The PDK used here is ASAP7 with modified .lib files: the timing, capacitance and power values were changed, while the .lef, .gds and wire RC files are unchanged. All results below are for the modified .lib, and differ from what the original PDK gives.

File: src/rtl/joybus_poll_if.sv
// Signal bundle between the Joybus poll controller and its transmitter, receiver and host.
// The master modport is the controller side. The slave modport is the peripheral side.
interface joybus_poll_if;
  logic        poll_en;
  logic        cmd_rdy;
  logic [7:0]  cmd_data;
  logic        tx_done;
  logic [7:0]  rx_byte;
  logic        rx_byte_vld;
  logic        rx_done;
  logic [31:0] status;
  logic        status_vld;
  logic        btn_A;
  logic        btn_B;
  logic        btn_Z;
  logic        btn_start;
  logic        err;

  modport master (
    input  poll_en, tx_done, rx_byte, rx_byte_vld, rx_done,
    output cmd_rdy, cmd_data, status, status_vld, btn_A, btn_B, btn_Z, btn_start, err
  );

  modport slave (
    output poll_en, tx_done, rx_byte, rx_byte_vld, rx_done,
    input  cmd_rdy, cmd_data, status, status_vld, btn_A, btn_B, btn_Z, btn_start, err
  );
endinterface

File: src/rtl/joybus_poll_ctrl.sv
// Periodic Joybus controller poller. It sends POLL_CMD, collects the 4-byte reply and
// publishes it as status. A timeout or a wrong byte count raises a sticky err flag.
module joybus_poll_ctrl #(
  parameter int unsigned POLL_PERIOD = 833333,
  parameter int unsigned RX_TIMEOUT  = 50000,
  parameter logic [7:0]  POLL_CMD    = 8'h01
) (
  input logic          clk,
  input logic          rst,
  joybus_poll_if.master bus
);

  localparam int unsigned PW = $clog2(POLL_PERIOD + 1);
  localparam int unsigned TW = $clog2(RX_TIMEOUT + 1);
  localparam logic [PW-1:0] PeriodLast = PW'(POLL_PERIOD - 1);
  localparam logic [TW-1:0] TmoLast    = TW'(RX_TIMEOUT - 1);

  typedef enum logic [2:0] {StIdle, StWait, StSend, StWaitTx, StRecv, StCheck} state_e;

  state_e        state_q;
  logic [PW-1:0] period_q;
  logic [TW-1:0] tmo_q;
  logic [2:0]    byte_cnt_q;
  logic [31:0]   shift_q;

  always_ff @(posedge clk or posedge rst) begin
    if (rst) begin
      state_q        <= StIdle;
      period_q       <= '0;
      tmo_q          <= '0;
      byte_cnt_q     <= '0;
      shift_q        <= '0;
      bus.cmd_rdy    <= 1'b0;
      bus.status     <= '0;
      bus.status_vld <= 1'b0;
      bus.err        <= 1'b0;
    end else begin
      bus.cmd_rdy    <= 1'b0;
      bus.status_vld <= 1'b0;
      // Free-running poll timer. A later clear in the case below takes priority.
      if (state_q != StIdle && period_q != PeriodLast) begin
        period_q <= period_q + PW'(1);
      end
      case (state_q)
        StIdle: begin
          if (bus.poll_en) begin
            state_q  <= StSend;
            period_q <= '0;
          end
        end
        StSend: begin
          bus.cmd_rdy <= 1'b1;
          state_q     <= StWaitTx;
        end
        StWaitTx: begin
          if (bus.tx_done) begin
            byte_cnt_q <= '0;
            tmo_q      <= '0;
            state_q    <= StRecv;
          end
        end
        StRecv: begin
          if (bus.rx_byte_vld) begin
            shift_q <= {shift_q[23:0], bus.rx_byte};
            if (byte_cnt_q != 3'd5) begin
              byte_cnt_q <= byte_cnt_q + 3'd1;
            end
          end
          // rx_done on the final timeout cycle still counts as a completed frame.
          if (bus.rx_done) begin
            state_q <= StCheck;
          end else if (tmo_q == TmoLast) begin
            bus.err <= 1'b1;
            state_q <= StWait;
          end else begin
            tmo_q <= tmo_q + TW'(1);
          end
        end
        StCheck: begin
          if (byte_cnt_q == 3'd4) begin
            bus.status     <= shift_q;
            bus.status_vld <= 1'b1;
            bus.err        <= 1'b0;
          end else begin
            bus.err <= 1'b1;
          end
          state_q <= StWait;
        end
        StWait: begin
          if (period_q == PeriodLast) begin
            if (bus.poll_en) begin
              state_q  <= StSend;
              period_q <= '0;
            end else begin
              state_q <= StIdle;
            end
          end
        end
        default: state_q <= StIdle;
      endcase
    end
  end

  assign bus.cmd_data  = POLL_CMD;
  assign bus.btn_A     = bus.status[31];
  assign bus.btn_B     = bus.status[30];
  assign bus.btn_Z     = bus.status[29];
  assign bus.btn_start = bus.status[28];

endmodule

File: src/flat_wrapper.sv
// flat-port wrapper written by rule: the top's interface ports become plain ports
module joybus_poll_ctrl_flat 
#(
  parameter int unsigned POLL_PERIOD = 833333,
  parameter int unsigned RX_TIMEOUT  = 50000,
  parameter logic [7:0]  POLL_CMD    = 8'h01
)
  (clk, rst, bus_poll_en, bus_tx_done, bus_rx_byte, bus_rx_byte_vld, bus_rx_done, bus_cmd_rdy, bus_cmd_data, bus_status, bus_status_vld, bus_btn_A, bus_btn_B, bus_btn_Z, bus_btn_start, bus_err);
  joybus_poll_if bus_i ();
  input logic clk;
  input logic rst;
  input wire logic [$bits(bus_i.poll_en)-1:0] bus_poll_en;
  input wire logic [$bits(bus_i.tx_done)-1:0] bus_tx_done;
  input wire logic [$bits(bus_i.rx_byte)-1:0] bus_rx_byte;
  input wire logic [$bits(bus_i.rx_byte_vld)-1:0] bus_rx_byte_vld;
  input wire logic [$bits(bus_i.rx_done)-1:0] bus_rx_done;
  output wire logic [$bits(bus_i.cmd_rdy)-1:0] bus_cmd_rdy;
  output wire logic [$bits(bus_i.cmd_data)-1:0] bus_cmd_data;
  output wire logic [$bits(bus_i.status)-1:0] bus_status;
  output wire logic [$bits(bus_i.status_vld)-1:0] bus_status_vld;
  output wire logic [$bits(bus_i.btn_A)-1:0] bus_btn_A;
  output wire logic [$bits(bus_i.btn_B)-1:0] bus_btn_B;
  output wire logic [$bits(bus_i.btn_Z)-1:0] bus_btn_Z;
  output wire logic [$bits(bus_i.btn_start)-1:0] bus_btn_start;
  output wire logic [$bits(bus_i.err)-1:0] bus_err;
  assign bus_i.poll_en = bus_poll_en;
  assign bus_i.tx_done = bus_tx_done;
  assign bus_i.rx_byte = bus_rx_byte;
  assign bus_i.rx_byte_vld = bus_rx_byte_vld;
  assign bus_i.rx_done = bus_rx_done;
  assign bus_cmd_rdy = bus_i.cmd_rdy;
  assign bus_cmd_data = bus_i.cmd_data;
  assign bus_status = bus_i.status;
  assign bus_status_vld = bus_i.status_vld;
  assign bus_btn_A = bus_i.btn_A;
  assign bus_btn_B = bus_i.btn_B;
  assign bus_btn_Z = bus_i.btn_Z;
  assign bus_btn_start = bus_i.btn_start;
  assign bus_err = bus_i.err;
  joybus_poll_ctrl #(.POLL_PERIOD(POLL_PERIOD), .RX_TIMEOUT(RX_TIMEOUT), .POLL_CMD(POLL_CMD)) u_core (.clk(clk), .rst(rst), .bus(bus_i));
endmodule
File: config.mk
export PLATFORM = asap7
export DESIGN_NAME = joybus_poll_ctrl_flat
export DESIGN_NICKNAME = d
export VERILOG_FILES = /design/src/rtl/joybus_poll_if.sv /design/src/rtl/joybus_poll_ctrl.sv /design/src/flat_wrapper.sv
export SDC_FILE = /design/constraint.sdc
export NUM_CORES = 1
export LEC_CHECK = 0
export ABC_CLOCK_PERIOD_IN_PS = 370
export BUFFER_PORTS_ARGS = -buffer_cell BUFx2_ASAP7_75t_R
export CORE_MARGIN = 1
export CORE_UTILIZATION = 38
export CORNER = TC
export DETAILED_ROUTE_END_ITERATION = 10
export PLACE_DENSITY_LB_ADDON = 0.25
export SLEW_MARGIN = 10
export SYNTH_ARGS = -nofsm -noshare
export SYNTH_HDL_FRONTEND = slang
export SYNTH_SLANG_ARGS = --single-unit
export TC_NLDM_LIB_FILES = /design/modified/asap7sc7p5t_AO_RVT_TT_nldm_211120.lib /design/modified/asap7sc7p5t_INVBUF_RVT_TT_nldm_220122.lib /design/modified/asap7sc7p5t_OA_RVT_TT_nldm_211120.lib /design/modified/asap7sc7p5t_SIMPLE_RVT_TT_nldm_211120.lib /design/modified/asap7sc7p5t_SEQ_RVT_TT_nldm_220123.lib
File: constraint.sdc
# times in ps, capacitances in fF
create_clock -name clk -period 370 [get_ports clk]
set_input_delay 37 -clock clk [delete_from_list [all_inputs] [get_ports clk]]
set_output_delay 37 -clock clk [all_outputs]
set_load 0.5 [all_outputs]
File: asap7_excerpts/config.mk
# Excerpt of asap7/config.mk
# A value set with ?= is a default, which the design's own settings replace.
export DONT_USE_CELLS          = *x1p*_ASAP7* *xp*_ASAP7*
export DONT_USE_CELLS          += SDF* ICG*
export PLACE_DENSITY ?= 0.60
export MIN_ROUTING_LAYER       ?= M2
export MIN_CLK_ROUTING_LAYER   ?= M4
export MAX_ROUTING_LAYER       ?= M7
File: asap7_excerpts/tech.lef
# Excerpt of asap7/lef/asap7_tech_1x_201209.lef
LAYER M1
  TYPE ROUTING ;
  DIRECTION VERTICAL ;
  PITCH 0.036 ;
  WIDTH 0.018 ;
END M1
LAYER M2
  TYPE ROUTING ;
  DIRECTION HORIZONTAL ;
  WIDTH 0.018 ;
  PITCH 0.045 0.036 ;
END M2
LAYER M3
  TYPE ROUTING ;
  DIRECTION VERTICAL ;
  PITCH 0.036 ;
  WIDTH 0.018 ;
END M3
LAYER M4
  TYPE ROUTING ;
  DIRECTION HORIZONTAL ;
  PITCH 0.048 ;
  WIDTH 0.024 ;
END M4
LAYER M5
  TYPE ROUTING ;
  DIRECTION VERTICAL ;
  PITCH 0.048 ;
  WIDTH 0.024 ;
END M5
LAYER M6
  TYPE ROUTING ;
  DIRECTION HORIZONTAL ;
  PITCH 0.064 ;
  WIDTH 0.032 ;
END M6
LAYER M7
  TYPE ROUTING ;
  DIRECTION VERTICAL ;
  PITCH 0.064 ;
  WIDTH 0.032 ;
  TYPE ROUTING ;
  DIRECTION VERTICAL ;
END M7
# Excerpt of asap7/lef/asap7sc7p5t_28_R_1x_220121a.lef
SITE asap7sc7p5t
  CLASS CORE ;
  SIZE 0.054 BY 0.270 ;
END asap7sc7p5t
File: asap7_excerpts/setRC.tcl
# Excerpt of asap7/setRC.tcl
# Resistance in kohm and capacitance in fF, per um of wire. Final timing uses extracted values instead.
set_layer_rc -layer M2 -resistance 4.62311E-02 -capacitance 1.84542E-01
set_layer_rc -layer M3 -resistance 3.63251E-02 -capacitance 1.53955E-01
set_layer_rc -layer M4 -resistance 2.03083E-02 -capacitance 1.89434E-01
set_layer_rc -layer M5 -resistance 1.93005E-02 -capacitance 1.71593E-01
set_layer_rc -layer M6 -resistance 1.18619E-02 -capacitance 1.76146E-01
set_layer_rc -layer M7 -resistance 1.25311E-02 -capacitance 1.47030E-01
set_wire_rc -signal -resistance 3.23151E-02 -capacitance 1.73323E-01
set_wire_rc -clock -resistance 5.13971E-02 -capacitance 1.44549E-01
File: asap7_excerpts/modified/cells.lib
/* modified .lib: these are not the original PDK's values */
/* Excerpt of the modified library that the flow read. It holds, for a selection of cell families,
   the type with the most total area after synthesis. Some cells of the worst setup path after
   layout are included. Delay tables are given for some arcs of that path, cut to the rows and
   columns near its slews and loads. The other tables are samples, cut to their first index points.
   Units and nominal conditions, the same in each file, are given once. Other cells, attributes and
   tables are omitted. */
/* /design/modified/asap7sc7p5t_AO_RVT_TT_nldm_211120.lib (modified) */
library (asap7sc7p5t_AO_RVT_TT_nldm_211120) {
  delay_model : table_lookup;
  capacitive_load_unit (1,ff);
  leakage_power_unit : "1pW";
  time_unit : "1ps";
  voltage_unit : "1V";
  nom_voltage : 0.7;
  lu_table_template (delay_template_7x7_x1) {
    variable_1 : input_net_transition;
    variable_2 : total_output_net_capacitance;
  }
  cell (AOI21x1_ASAP7_75t_R) {
    area : 0.11664;
    leakage_power () {
      value : 59.6707;
    }
    pin (Y) {
      direction : output;
      function : "(!A1 * !B) + (!A2 * !B)";
      max_capacitance : 23.04;
      timing () {
        related_pin : "A1";
        timing_sense : negative_unate;
        timing_type : combinational;
        cell_rise (delay_template_7x7_x1) {
          index_1 ("5, 10, 20");
          index_2 ("0.36, 0.72, 1.44");
          values ( \
            "7.64831, 9.07864, 11.827", \
            "8.81575, 10.2325, 12.9973", \
            "10.5576, 12.2632, 15.3356" \
          );
        }
      }
    }
    pin (A1) {
      direction : input;
      capacitance : 1.15702;
      rise_capacitance : 1.14278;
      fall_capacitance : 1.15702;
    }
    pin (A2) {
      direction : input;
      capacitance : 1.00182;
      rise_capacitance : 1.00182;
      fall_capacitance : 1.00096;
    }
    pin (B) {
      direction : input;
      capacitance : 1.17974;
      rise_capacitance : 1.17974;
      fall_capacitance : 1.1777;
    }
  }
}
/* /design/modified/asap7sc7p5t_INVBUF_RVT_TT_nldm_220122.lib (modified) */
library (asap7sc7p5t_INVBUF_RVT_TT_nldm_211120) {
  lu_table_template (delay_template_7x7_x1) {
    variable_1 : input_net_transition;
    variable_2 : total_output_net_capacitance;
  }
  cell (BUFx2_ASAP7_75t_R) {
    area : 0.0729;
    leakage_power () {
      value : 68.213;
    }
    pin (Y) {
      direction : output;
      function : "A";
      max_capacitance : 92.16;
    }
    pin (A) {
      direction : input;
      capacitance : 0.406052;
      rise_capacitance : 0.406052;
      fall_capacitance : 0.406015;
    }
  }
  cell (BUFx6f_ASAP7_75t_R) {
    area : 0.1458;
    pin (Y) {
      direction : output;
      function : "A";
      max_capacitance : 184.32;
      timing () {
        related_pin : "A";
        timing_sense : positive_unate;
        timing_type : combinational;
        cell_rise (delay_template_7x7_x1) {
          index_1 ("20, 40");
          index_2 ("23.04, 46.08");
          values ( \
            "43.2339, 62.6922", \
            "49.7163, 69.2163" \
          );
        }
      }
    }
    pin (A) {
      direction : input;
      capacitance : 0.914181;
      rise_capacitance : 0.913284;
      fall_capacitance : 0.914181;
    }
  }
  cell (INVx1_ASAP7_75t_R) {
    area : 0.04374;
    leakage_power () {
      value : 38.8807;
    }
    pin (Y) {
      direction : output;
      function : "!A";
      max_capacitance : 46.08;
    }
    pin (A) {
      direction : input;
      capacitance : 0.551736;
      rise_capacitance : 0.551736;
      fall_capacitance : 0.551486;
    }
  }
  cell (INVx2_ASAP7_75t_R) {
    area : 0.05832;
    pin (Y) {
      direction : output;
      function : "!A";
      max_capacitance : 92.16;
      timing () {
        related_pin : "A";
        timing_sense : negative_unate;
        timing_type : combinational;
        cell_rise (delay_template_7x7_x1) {
          index_1 ("40, 80, 160");
          index_2 ("2.88, 5.76, 11.52, 23.04");
          values ( \
            "22.2927, 30.8704, 43.9562, 69.019", \
            "30.2393, 42.2913, 59.7946, 86.0007", \
            "41.0538, 58.0119, 82.2309, 117.336" \
          );
        }
      }
    }
    pin (A) {
      direction : input;
      capacitance : 1.0616;
      rise_capacitance : 1.0616;
      fall_capacitance : 1.06053;
    }
  }
}
/* /design/modified/asap7sc7p5t_OA_RVT_TT_nldm_211120.lib (modified) */
library (asap7sc7p5t_OA_RVT_TT_nldm_211120) {
  lu_table_template (delay_template_7x7_x1) {
    variable_1 : input_net_transition;
    variable_2 : total_output_net_capacitance;
  }
  power_lut_template (power_template_7x7_x1) {
    variable_1 : input_transition_time;
    variable_2 : total_output_net_capacitance;
  }
  cell (OA21x2_ASAP7_75t_R) {
    area : 0.10206;
    leakage_power () {
      value : 69.3506;
    }
    pin (Y) {
      direction : output;
      function : "(A1 * B) + (A2 * B)";
      max_capacitance : 92.16;
      timing () {
        related_pin : "A2";
        timing_sense : positive_unate;
        timing_type : combinational;
        cell_rise (delay_template_7x7_x1) {
          index_1 ("40, 80, 160, 320");
          index_2 ("1.44, 2.88");
          values ( \
            "24.0617, 27.0307", \
            "29.6423, 32.6339", \
            "37.1287, 40.2867", \
            "46.7704, 50.2937" \
          );
        }
      }
      internal_power () {
        related_pin : "B";
        when : "(!A1 * A2)";
        rise_power (power_template_7x7_x1) {
          index_1 ("5, 10, 20");
          index_2 ("1.44, 2.88");
          values ( \
            "0.193944, 0.203316", \
            "0.189809, 0.198899", \
            "0.185137, 0.189345" \
          );
        }
      }
    }
    pin (A1) {
      direction : input;
      capacitance : 0.477028;
      rise_capacitance : 0.470545;
      fall_capacitance : 0.477028;
    }
    pin (A2) {
      direction : input;
      capacitance : 0.503006;
      rise_capacitance : 0.502175;
      fall_capacitance : 0.503006;
    }
    pin (B) {
      direction : input;
      capacitance : 0.492482;
      rise_capacitance : 0.492482;
      fall_capacitance : 0.485995;
    }
  }
}
/* /design/modified/asap7sc7p5t_SIMPLE_RVT_TT_nldm_211120.lib (modified) */
library (asap7sc7p5t_SIMPLE_RVT_TT_nldm_211120) {
  lu_table_template (delay_template_7x7_x1) {
    variable_1 : input_net_transition;
    variable_2 : total_output_net_capacitance;
  }
  power_lut_template (power_template_7x7_x1) {
    variable_1 : input_transition_time;
    variable_2 : total_output_net_capacitance;
  }
  cell (AND2x2_ASAP7_75t_R) {
    area : 0.08748;
    leakage_power () {
      value : 98.8588;
    }
    pin (Y) {
      direction : output;
      function : "(A * B)";
      max_capacitance : 92.16;
    }
    pin (A) {
      direction : input;
      capacitance : 0.502659;
      rise_capacitance : 0.502659;
      fall_capacitance : 0.488907;
    }
    pin (B) {
      direction : input;
      capacitance : 0.547375;
      rise_capacitance : 0.547066;
      fall_capacitance : 0.547375;
    }
  }
  cell (AND5x1_ASAP7_75t_R) {
    area : 0.11664;
    pin (Y) {
      direction : output;
      function : "(A * B * C * D * E)";
      max_capacitance : 368.64;
      timing () {
        related_pin : "C";
        timing_sense : positive_unate;
        timing_type : combinational;
        cell_rise (delay_template_7x7_x1) {
          index_1 ("20, 40, 80");
          index_2 ("5.76, 11.52, 23.04");
          values ( \
            "75.7513, 104.465, 160.179", \
            "80.15, 108.89, 164.612", \
            "87.7703, 116.722, 172.508" \
          );
        }
      }
    }
    pin (A) {
      direction : input;
      capacitance : 0.536072;
      rise_capacitance : 0.534085;
      fall_capacitance : 0.536072;
    }
    pin (B) {
      direction : input;
      capacitance : 0.486368;
      rise_capacitance : 0.486368;
      fall_capacitance : 0.475259;
    }
    pin (C) {
      direction : input;
      capacitance : 0.485403;
      rise_capacitance : 0.485403;
      fall_capacitance : 0.473081;
    }
    pin (D) {
      direction : input;
      capacitance : 0.4869;
      rise_capacitance : 0.4869;
      fall_capacitance : 0.473478;
    }
    pin (E) {
      direction : input;
      capacitance : 0.525225;
      rise_capacitance : 0.525225;
      fall_capacitance : 0.51076;
    }
  }
  cell (NAND2x1_ASAP7_75t_R) {
    area : 0.08748;
    leakage_power () {
      value : 60.2154;
    }
    pin (Y) {
      direction : output;
      function : "(!A) + (!B)";
      max_capacitance : 46.08;
      timing () {
        related_pin : "A";
        timing_sense : negative_unate;
        timing_type : combinational;
        cell_rise (delay_template_7x7_x1) {
          index_1 ("5, 10, 20");
          index_2 ("0.72, 1.44, 2.88");
          values ( \
            "7.1602, 9.2055, 13.1947", \
            "8.34382, 10.4563, 14.4322", \
            "10.868, 12.9406, 16.9658" \
          );
        }
      }
      internal_power () {
        related_pin : "B";
        rise_power (power_template_7x7_x1) {
          index_1 ("5, 10, 20");
          index_2 ("0.72, 1.44");
          values ( \
            "0.29472, 0.306444", \
            "0.283126, 0.292311", \
            "0.271656, 0.278645" \
          );
        }
      }
    }
    pin (A) {
      direction : input;
      capacitance : 0.960478;
      rise_capacitance : 0.960478;
      fall_capacitance : 0.925352;
    }
    pin (B) {
      direction : input;
      capacitance : 0.960621;
      rise_capacitance : 0.959178;
      fall_capacitance : 0.960621;
    }
  }
  cell (NOR2x1_ASAP7_75t_R) {
    area : 0.08748;
    leakage_power () {
      value : 37.7489;
    }
    pin (Y) {
      direction : output;
      function : "(!A * !B)";
      max_capacitance : 46.08;
      timing () {
        related_pin : "A";
        timing_sense : negative_unate;
        timing_type : combinational;
        cell_rise (delay_template_7x7_x1) {
          index_1 ("5, 10");
          index_2 ("0.72, 1.44");
          values ( \
            "8.45149, 11.0064", \
            "9.82071, 12.3957" \
          );
        }
      }
    }
    pin (A) {
      direction : input;
      capacitance : 1.08147;
      rise_capacitance : 1.04084;
      fall_capacitance : 1.08147;
    }
    pin (B) {
      direction : input;
      capacitance : 1.09855;
      rise_capacitance : 1.09855;
      fall_capacitance : 1.09589;
    }
  }
  cell (OR3x1_ASAP7_75t_R) {
    area : 0.08748;
    leakage_power () {
      value : 47.4175;
    }
    pin (Y) {
      direction : output;
      function : "(A) + (B) + (C)";
      max_capacitance : 46.08;
      timing () {
        related_pin : "A";
        timing_sense : positive_unate;
        timing_type : combinational;
        cell_rise (delay_template_7x7_x1) {
          index_1 ("5, 10");
          index_2 ("0.72, 1.44");
          values ( \
            "9.18024, 11.2918", \
            "10.3365, 12.4441" \
          );
        }
      }
    }
    pin (A) {
      direction : input;
      capacitance : 0.520528;
      rise_capacitance : 0.520528;
      fall_capacitance : 0.518683;
    }
    pin (B) {
      direction : input;
      capacitance : 0.486695;
      rise_capacitance : 0.476734;
      fall_capacitance : 0.486695;
    }
    pin (C) {
      direction : input;
      capacitance : 0.486946;
      rise_capacitance : 0.476056;
      fall_capacitance : 0.486946;
    }
  }
  cell (TIEHIx1_ASAP7_75t_R) {
    area : 0.04374;
    leakage_power () {
      value : 0.403343;
    }
    pin (H) {
      direction : output;
      function : "1";
    }
  }
  cell (XOR2x2_ASAP7_75t_R) {
    area : 0.16038;
    leakage_power () {
      value : 90.9321;
    }
    pin (Y) {
      direction : output;
      function : "(A * !B) + (!A * B)";
      max_capacitance : 92.16;
      timing () {
        related_pin : "A";
        timing_sense : positive_unate;
        timing_type : combinational;
        when : "!B";
        cell_rise (delay_template_7x7_x1) {
          index_1 ("5, 10");
          index_2 ("1.44, 2.88, 5.76");
          values ( \
            "28.8926, 33.7927, 42.1906", \
            "30.4057, 35.3024, 43.7002" \
          );
        }
      }
    }
    pin (A) {
      direction : input;
      capacitance : 0.819545;
      rise_capacitance : 0.746841;
      fall_capacitance : 0.819545;
    }
    pin (B) {
      direction : input;
      capacitance : 0.865108;
      rise_capacitance : 0.865108;
      fall_capacitance : 0.85826;
    }
  }
}
/* /design/modified/asap7sc7p5t_SEQ_RVT_TT_nldm_220123.lib (modified) */
library (asap7sc7p5t_SEQ_RVT_TT_nldm_220123) {
  lu_table_template (delay_template_7x7) {
    variable_1 : input_net_transition;
    variable_2 : total_output_net_capacitance;
  }
  power_lut_template (passive_power_template_7x1) {
    variable_1 : input_transition_time;
  }
  cell (DFFASRHQNx1_ASAP7_75t_R) {
    area : 0.37908;
    leakage_power () {
      value : 170.247;
    }
    pin (QN) {
      direction : output;
      function : "IQN";
      max_capacitance : 46.08;
      timing () {
        related_pin : "CLK";
        timing_sense : non_unate;
        timing_type : rising_edge;
        cell_fall (delay_template_7x7) {
          index_1 ("20, 40");
          index_2 ("2.88, 5.76, 11.52");
          values ( \
            "90.3828, 107.172, 134.199", \
            "97.4674, 114.262, 141.308" \
          );
        }
      }
    }
    pin (CLK) {
      direction : input;
      capacitance : 0.435125;
      rise_capacitance : 0.435125;
      fall_capacitance : 0.43343;
      internal_power () {
        when : "(!D * !RESETN * !SETN * !QN)";
        rise_power (passive_power_template_7x1) {
          index_1 ("5, 10, 20");
          values ( \
            "0.226962, 0.224492, 0.220344" \
          );
        }
      }
    }
    pin (D) {
      direction : input;
      capacitance : 0.527978;
      rise_capacitance : 0.527978;
      fall_capacitance : 0.52523;
    }
    pin (RESETN) {
      direction : input;
      capacitance : 0.695403;
      rise_capacitance : 0.695403;
      fall_capacitance : 0.693085;
    }
    pin (SETN) {
      direction : input;
      capacitance : 1.01468;
      rise_capacitance : 1.01261;
      fall_capacitance : 1.01468;
    }
    ff (IQN,IQNN) {
      clear : "!SETN";
      clocked_on : "CLK";
      next_state : "!D";
      preset : "!RESETN";
    }
  }
}
(results with the modified .lib)
* Word level (Yosys, flattened, before mapping)
Cells that the tools add are included.
Storage, ports and cells: flip-flop bits (word level) 109, input port bits 14, output and inout port bits 47
Cells by class: $add $sub $neg 3, equal/unequal tests 19, multiplexer cells 26, reductions and logical operators 11
Operator list (count):
- 20-bit two-way mux | 3
- 16-bit two-way mux | 3
- 20-bit one-hot mux with 2 select lines | 1
- 16-bit one-hot mux with 2 select lines | 1
- 3-bit two-way mux | 8
- 20-bit by 1-bit adder with 20-bit output (second input constant) | 1
- 20-bit equality test (second input constant) | 1
- 20-bit != test (second input constant) | 1
- 3-bit one-hot mux with 6 select lines | 1
- 16-bit by 1-bit adder with 16-bit output (second input constant) | 1
- 16-bit equality test (second input constant) | 1
- 4-bit AND reduction | 3
- 2-bit != test (second input constant) | 5
- 3-bit equality test (second input constant) | 3
- 3-bit by 2-bit equality test with 1-bit output (second input constant) | 2
- 1-bit two-way mux | 6
- 2-bit by 1-bit != test with 1-bit output (second input constant) | 3
- 3-bit one-hot mux with 2 select lines | 1
- 2-bit AND reduction | 2
- 2-bit nonzero test | 2
- 3-bit by 1-bit adder with 3-bit output (second input constant) | 1
- 3-bit by 1-bit equality test with 1-bit output (second input constant) | 1
- 3-bit logical NOT | 1
- 3-bit by 2-bit != test with 1-bit output (second input constant) | 1
- 6 further kinds | 6

* Longest topological paths before layout
depth in word-level cells 6, gate-level depth with buffers 8

* Worst setup path after synthesis
No wires, ideal clock.
path kind register -> register, start reg u_core.period_q[3], end reg u_core.period_q[15], setup time 10.0 ps, data arrival time 310.2 ps, slack 49.8 ps, cell stages (with the launch flop) 7, path buffers 1, clock period less this slack 320.2 ps, cell sequence DFFASRHQNx1 > AND4x1 > AND5x2 > AND4x2 > NOR2x2 > BUFx12f > AND2x4
Between the ends: longest elaborated chain between the ends 6, elaborated cells on any way between the ends 8
Ends and longest elaborated chain:
- start, declared | line joybus_poll_ctrl.sv:21 | logic [PW-1:0] period_q;
- start signal, assigned | line joybus_poll_ctrl.sv:42 | period_q <= period_q + PW'(1);
- branches (longest 5 deep; another with 20-bit by 1-bit adder with 20-bit output)
- 20-bit one-hot mux with 2 select lines (*) | line joybus_poll_ctrl.sv:44 | case (state_q)
Mark *: on every way between the ends. A chain may end at the register's enable or synchronous reset.

* Worst setup path in the final report
start reg u_core.state_q[2], end reg u_core.bus.status[12] (netlist name)
Between the ends: longest elaborated chain between the ends 2
Ends and longest elaborated chain:
- start, declared | line joybus_poll_ctrl.sv:20 | state_e state_q;
- start signal, assigned | line joybus_poll_ctrl.sv:28 | state_q <= StIdle;
- start signal, assigned | line joybus_poll_ctrl.sv:47 | state_q <= StSend;
- start signal, assigned | line joybus_poll_ctrl.sv:53 | state_q <= StWaitTx;
- 3-bit equality test | line joybus_poll_ctrl.sv:44
- 2-bit AND reduction (no source line)
No other way between the ends.

* Cells and area after synthesis, for the excerpt's cell types
Cells by type:
- DFFASRHQNx1 | count 109, area of all instances 41.320 um^2
- OA21x2 | count 49, area of all instances 5.001 um^2
- NAND2x1 | count 52, area of all instances 4.549 um^2
- AOI21x1 | count 31, area of all instances 3.616 um^2
- AND2x2 | count 32, area of all instances 2.799 um^2
- BUFx2 | count 38, area of all instances 2.770 um^2
- INVx1 | count 58, area of all instances 2.537 um^2
- OR3x1 | count 19, area of all instances 1.662 um^2
- NOR2x1 | count 7, area of all instances 0.612 um^2
- XOR2x2 | count 3, area of all instances 0.481 um^2
- AND5x1 | count 2, area of all instances 0.233 um^2
- INVx2 | count 1, area of all instances 0.058 um^2
- TIEHIx1 | count 1, area of all instances 0.044 um^2
- types not in the excerpt (27) | count 127, area of all instances 14.507 um^2
- all cells | count 529, area of all instances 80.190 um^2

* Worst setup path after layout, arc by arc
Loads are pin plus wire capacitance. Wire resistance can move a delay away from a plain table lookup.
Start of the path: path kind register -> register, clock arrival at the launching flip-flop 83.1 ps
Arc by arc:
- DFFASRHQNx1 | timing arc CLK->QN, transitions rise->fall, wire delay to the input 0.0 ps, slew at the input 37.8 ps, output load 5.48 fF, arc delay 111.7 ps
- INVx2 | timing arc A->Y, transitions fall->rise, wire delay to the input 0.2 ps, slew at the input 70.4 ps, output load 8.19 fF, arc delay 46.3 ps
- AND5x1 | timing arc C->Y, transitions rise->rise, wire delay to the input 0.5 ps, slew at the input 58.7 ps, output load 1.52 fF, arc delay 62.5 ps
- BUFx6f | timing arc A->Y, transitions rise->rise, wire delay to the input 0.1 ps, slew at the input 28.8 ps, output load 44.96 fF, arc delay 58.8 ps
- OA21x2 | timing arc A2->Y, transitions rise->rise, wire delay to the input 12.3 ps, slew at the input 104.2 ps, output load 0.60 fF, arc delay 30.1 ps
End of the path: data arrival time 405.5 ps, data required time 434.6 ps, slack 29.2 ps

(results with the modified .lib)
==> qor.yml <==
status:
  status: "finished, final reports clean"
routing:
  vias: 5090
  wire_per_inst_um: 1.71
  drt_iter0_drc: 95
  viasPerCell: 6.30
  first_pass_iters: 4
  drc: 0
  drtAntennaViolNets: 0
  finalWirelength_um: 1380
cts:
  path_clk_slew_ps: 40
  cts_tree: "built"
  clockBufferDepth: 2
  clock_sinks: 109
  htreeDepth: 3
  cts_inserted_buffers: 9
  cts-root-buf: "BUFx4"
  ctsResizeCount: 0
  clk_latency_ps: 84
  cts_setup_buffers: 0
logic_synthesis:
  yosysSeqAreaShare_pct: 51.5
  synth_cell_types: 40
  ys_ff_latch: 109
  synth_ff_type: "DFFASRHQNx1"
  synthXorXnorAreaFrac_pct: 0.800
  synth_fa_ha_area_share_pct: 0
  synth-simple-area-share_pct: 21.3
  async_flop_share_pct: 100
  yosys_warnings: 1
  syn_inst: 529
  synth_compound_area_share_pct: 18.3
  postSynthAreaPerCell_um2: 0.152
  synth_area_um2: 80.2
  synth_comb_area_leader: "simple AND/OR/NAND/NOR gates"
power_and_ir_drop:
  leakage_nw: 37.4
  p_per_area_nw_per_um2: 9010
  power_uw: 844
  peakVddDrop_uv: 2700
die:
  core_um2: 207
  die_h_um: 16.5
  start_util_pct: 38.7
  die-area_um2: 273
  pin_count: 61
  rows: 53
  fp.dieW_um: 16.5
sta:
  rsz0062_at_grt: "no"
  finalHoldViolCount: 0
  tightest_slew_ps: 186
  relSlewSlack_pct: 41.8
  setup_violations: 0
  fmaxAchievable_mhz: 2930
  clock_skew_ps: 6.14
  tns_ps: 0
  worst_hold_slack_ps: 3.20
  slew_viol_final: 0
  fin_crit_ps: 341
  finalCritPeriodShare_pct: 92.1
global_route:
  grt_pass1_vias: 4831
  grt-ovfl-total: 0
  grtUsageTotal_pct: 6.50
  grt_max_degree: 55
  grt_first_pass_wirelength_um: 2310
setup_path:
  startpoint: "u_core.state_q[2]"
  slowest_stage: "DFFASRHQNx1"
  cp-start-kind: "flop"
  rr_worst_depth: 4
  cp-end-kind: "flop"
  crit_arrival_ps: 405
  timing.rr.end: "u_core.bus.status[12]"
  max_stage_delay_ps: 112
  r2r_slack_ps: 29
  cp_max_fo: 54
  r2r-start: "u_core.state_q[2]"
  critPathRequiredTime_ps: 435
  crit_path_cell_trace: "INVx2 -> AND5x1 -> BUFx6f -> OA21x2"
  critPathKind: "reg -> reg"
  endpoint: "u_core.bus.status[12]"
finish:
  fin_nets: 711
  drive_gt1_share_pct: 33.2
  fin_cells: 808
  antennaDiodeCount: 0
  syn_to_final_growth_pct: 16.7
placement:
  portBuffers: 52
  gp_congestion: 0.528
  dp.final_hpwl_um: 983
  dpl.cell_count: 766
min_path:
  hold_class: "in -> async"
job:
  maxCapViolCount: 0
==> worst min path at each step <==
stage / start / end / slack [ps] / cells past startpoint
5_1_grt: bus_rx_byte_vld / u_core.byte_cnt_q[1] / 0.7 / 4
2_1_floorplan: bus_rx_byte[0] / u_core.shift_q[0] / 41 / 1
4_1_cts: bus_tx_done / u_core.state_q[0] / 0.3 / 5
3_5_place_dp: bus_rx_byte[4] / u_core.shift_q[4] / 62 / 2
3_3_place_gp: bus_rx_byte[6] / u_core.shift_q[6] / 62 / 2
6_report: rst / u_core.shift_q[14] / 3 / 3
==> cells in the final DEF, fill, tap and decap left out, types with 10 or more instances in the layout <==
master,instances
NAND2x1,52
AOI21x1,31
TIEHIx1,110
DFFASRHQNx1,109
OA21x2,49
OAI21x1,13
AND2x2,32
AND3x1,17
OR3x1,19
OR2x2,13
BUFx4,10
BUFx2,78
INVx1,57
AO21x1,14
==> power breakdown <==
group          internal [mW]  leakage [nW]  switching, mW  total, mW
clock network         0.0977          1.17          0.114      0.212
registers              0.283          10.4         0.0654      0.348
logic                  0.155          25.8          0.128      0.283
total                  0.536          37.4          0.308      0.844
==> what timing repair did <==
item                                   CTS  global route
hold buffers                            21             5
setup endpoints to repair                0             0
endpoints found under the hold margin   65             5
==> critical path, delay by kind of cell (launching register included) <==
| family | cells | cell delay [ps] |
|---|---|---|
| DFF | 1 | 112 |
| buffers and inverters | 2 | 105 |
| AOI/OAI and AO/OA | 1 | 30 |
| and+or+nand+nor | 1 | 62 |
==> synth_stat cells, types with 9 or more instances <==
cell	count	area, µm²
BUFx2	38	2.77
AND3x1	17	1.49
AO21x1	14	1.22
AOI21x1	31	3.62
DFFASRHQNx1	109	41.3
BUFx3	9	0.787
AND2x2	32	2.80
OR2x2	13	1.14
INVx1	58	2.54
OR3x1	19	1.66
NAND2x1	52	4.55
OAI21x1	13	1.52
OA21x2	49	5.00
==> registers in the layout (all words and copies together) (netlist names) <==
| register | flops |
|---|---|
| u_core.byte_cnt_q | 3 |
| u_core.period_q | 20 |
| u_core.bus.cmd_rdy | 1 |
| u_core.shift_q | 32 |
| u_core.tmo_q | 16 |
| u_core.bus.status_vld | 1 |
| u_core.state_q | 3 |
| u_core.bus.err | 1 |
| u_core.bus.status | 32 |
==> routing by layer <==
metal  track usage, %  vias up  wire length [µm]  part of all wire (%)
M3               13.4      203               706                    51
M5               1.87        0                45                   3.3
M1                  -     1955                 -                     -
M2               14.8     2884               535                    39
M4               1.66       48                91                   6.6
M6                  0        0                 0                     0
M7                  0        -                 0                     0
==> layout make-up <==
class	instances	area [µm²]
Clock inverter	5	0.919
Tie cell	117	5.12
Clock buffer	11	1.17
Timing Repair Buffer	90	6.97
Tap cell	106	3.09
Sequential cell	109	41.3
Fill cell	1059	114
Multi-Input combinational cell	311	32.4
Inverter	59	2.62
==> through the flow <==
stage          utilization (%)  area (µm²)  setup slack (ps)
2_1_floorplan                -        85.2              36.0
3_3_place_gp              43.3        89.6              45.3
3_5_place_dp              43.3        89.6              41.6
4_1_cts                   45.0        93.2              33.0
5_1_grt                   45.2        93.6              20.7
6_report                  45.2        93.6              29.2
==> kinds of logic after synthesis <==
kind of cell | after synthesis
compound gates | 128
xor+xnor | 4
buf+inv | 107
flops | 109
other cells | 2
simple gates | 179
Note: power is estimated with default switching activity, not from simulation.
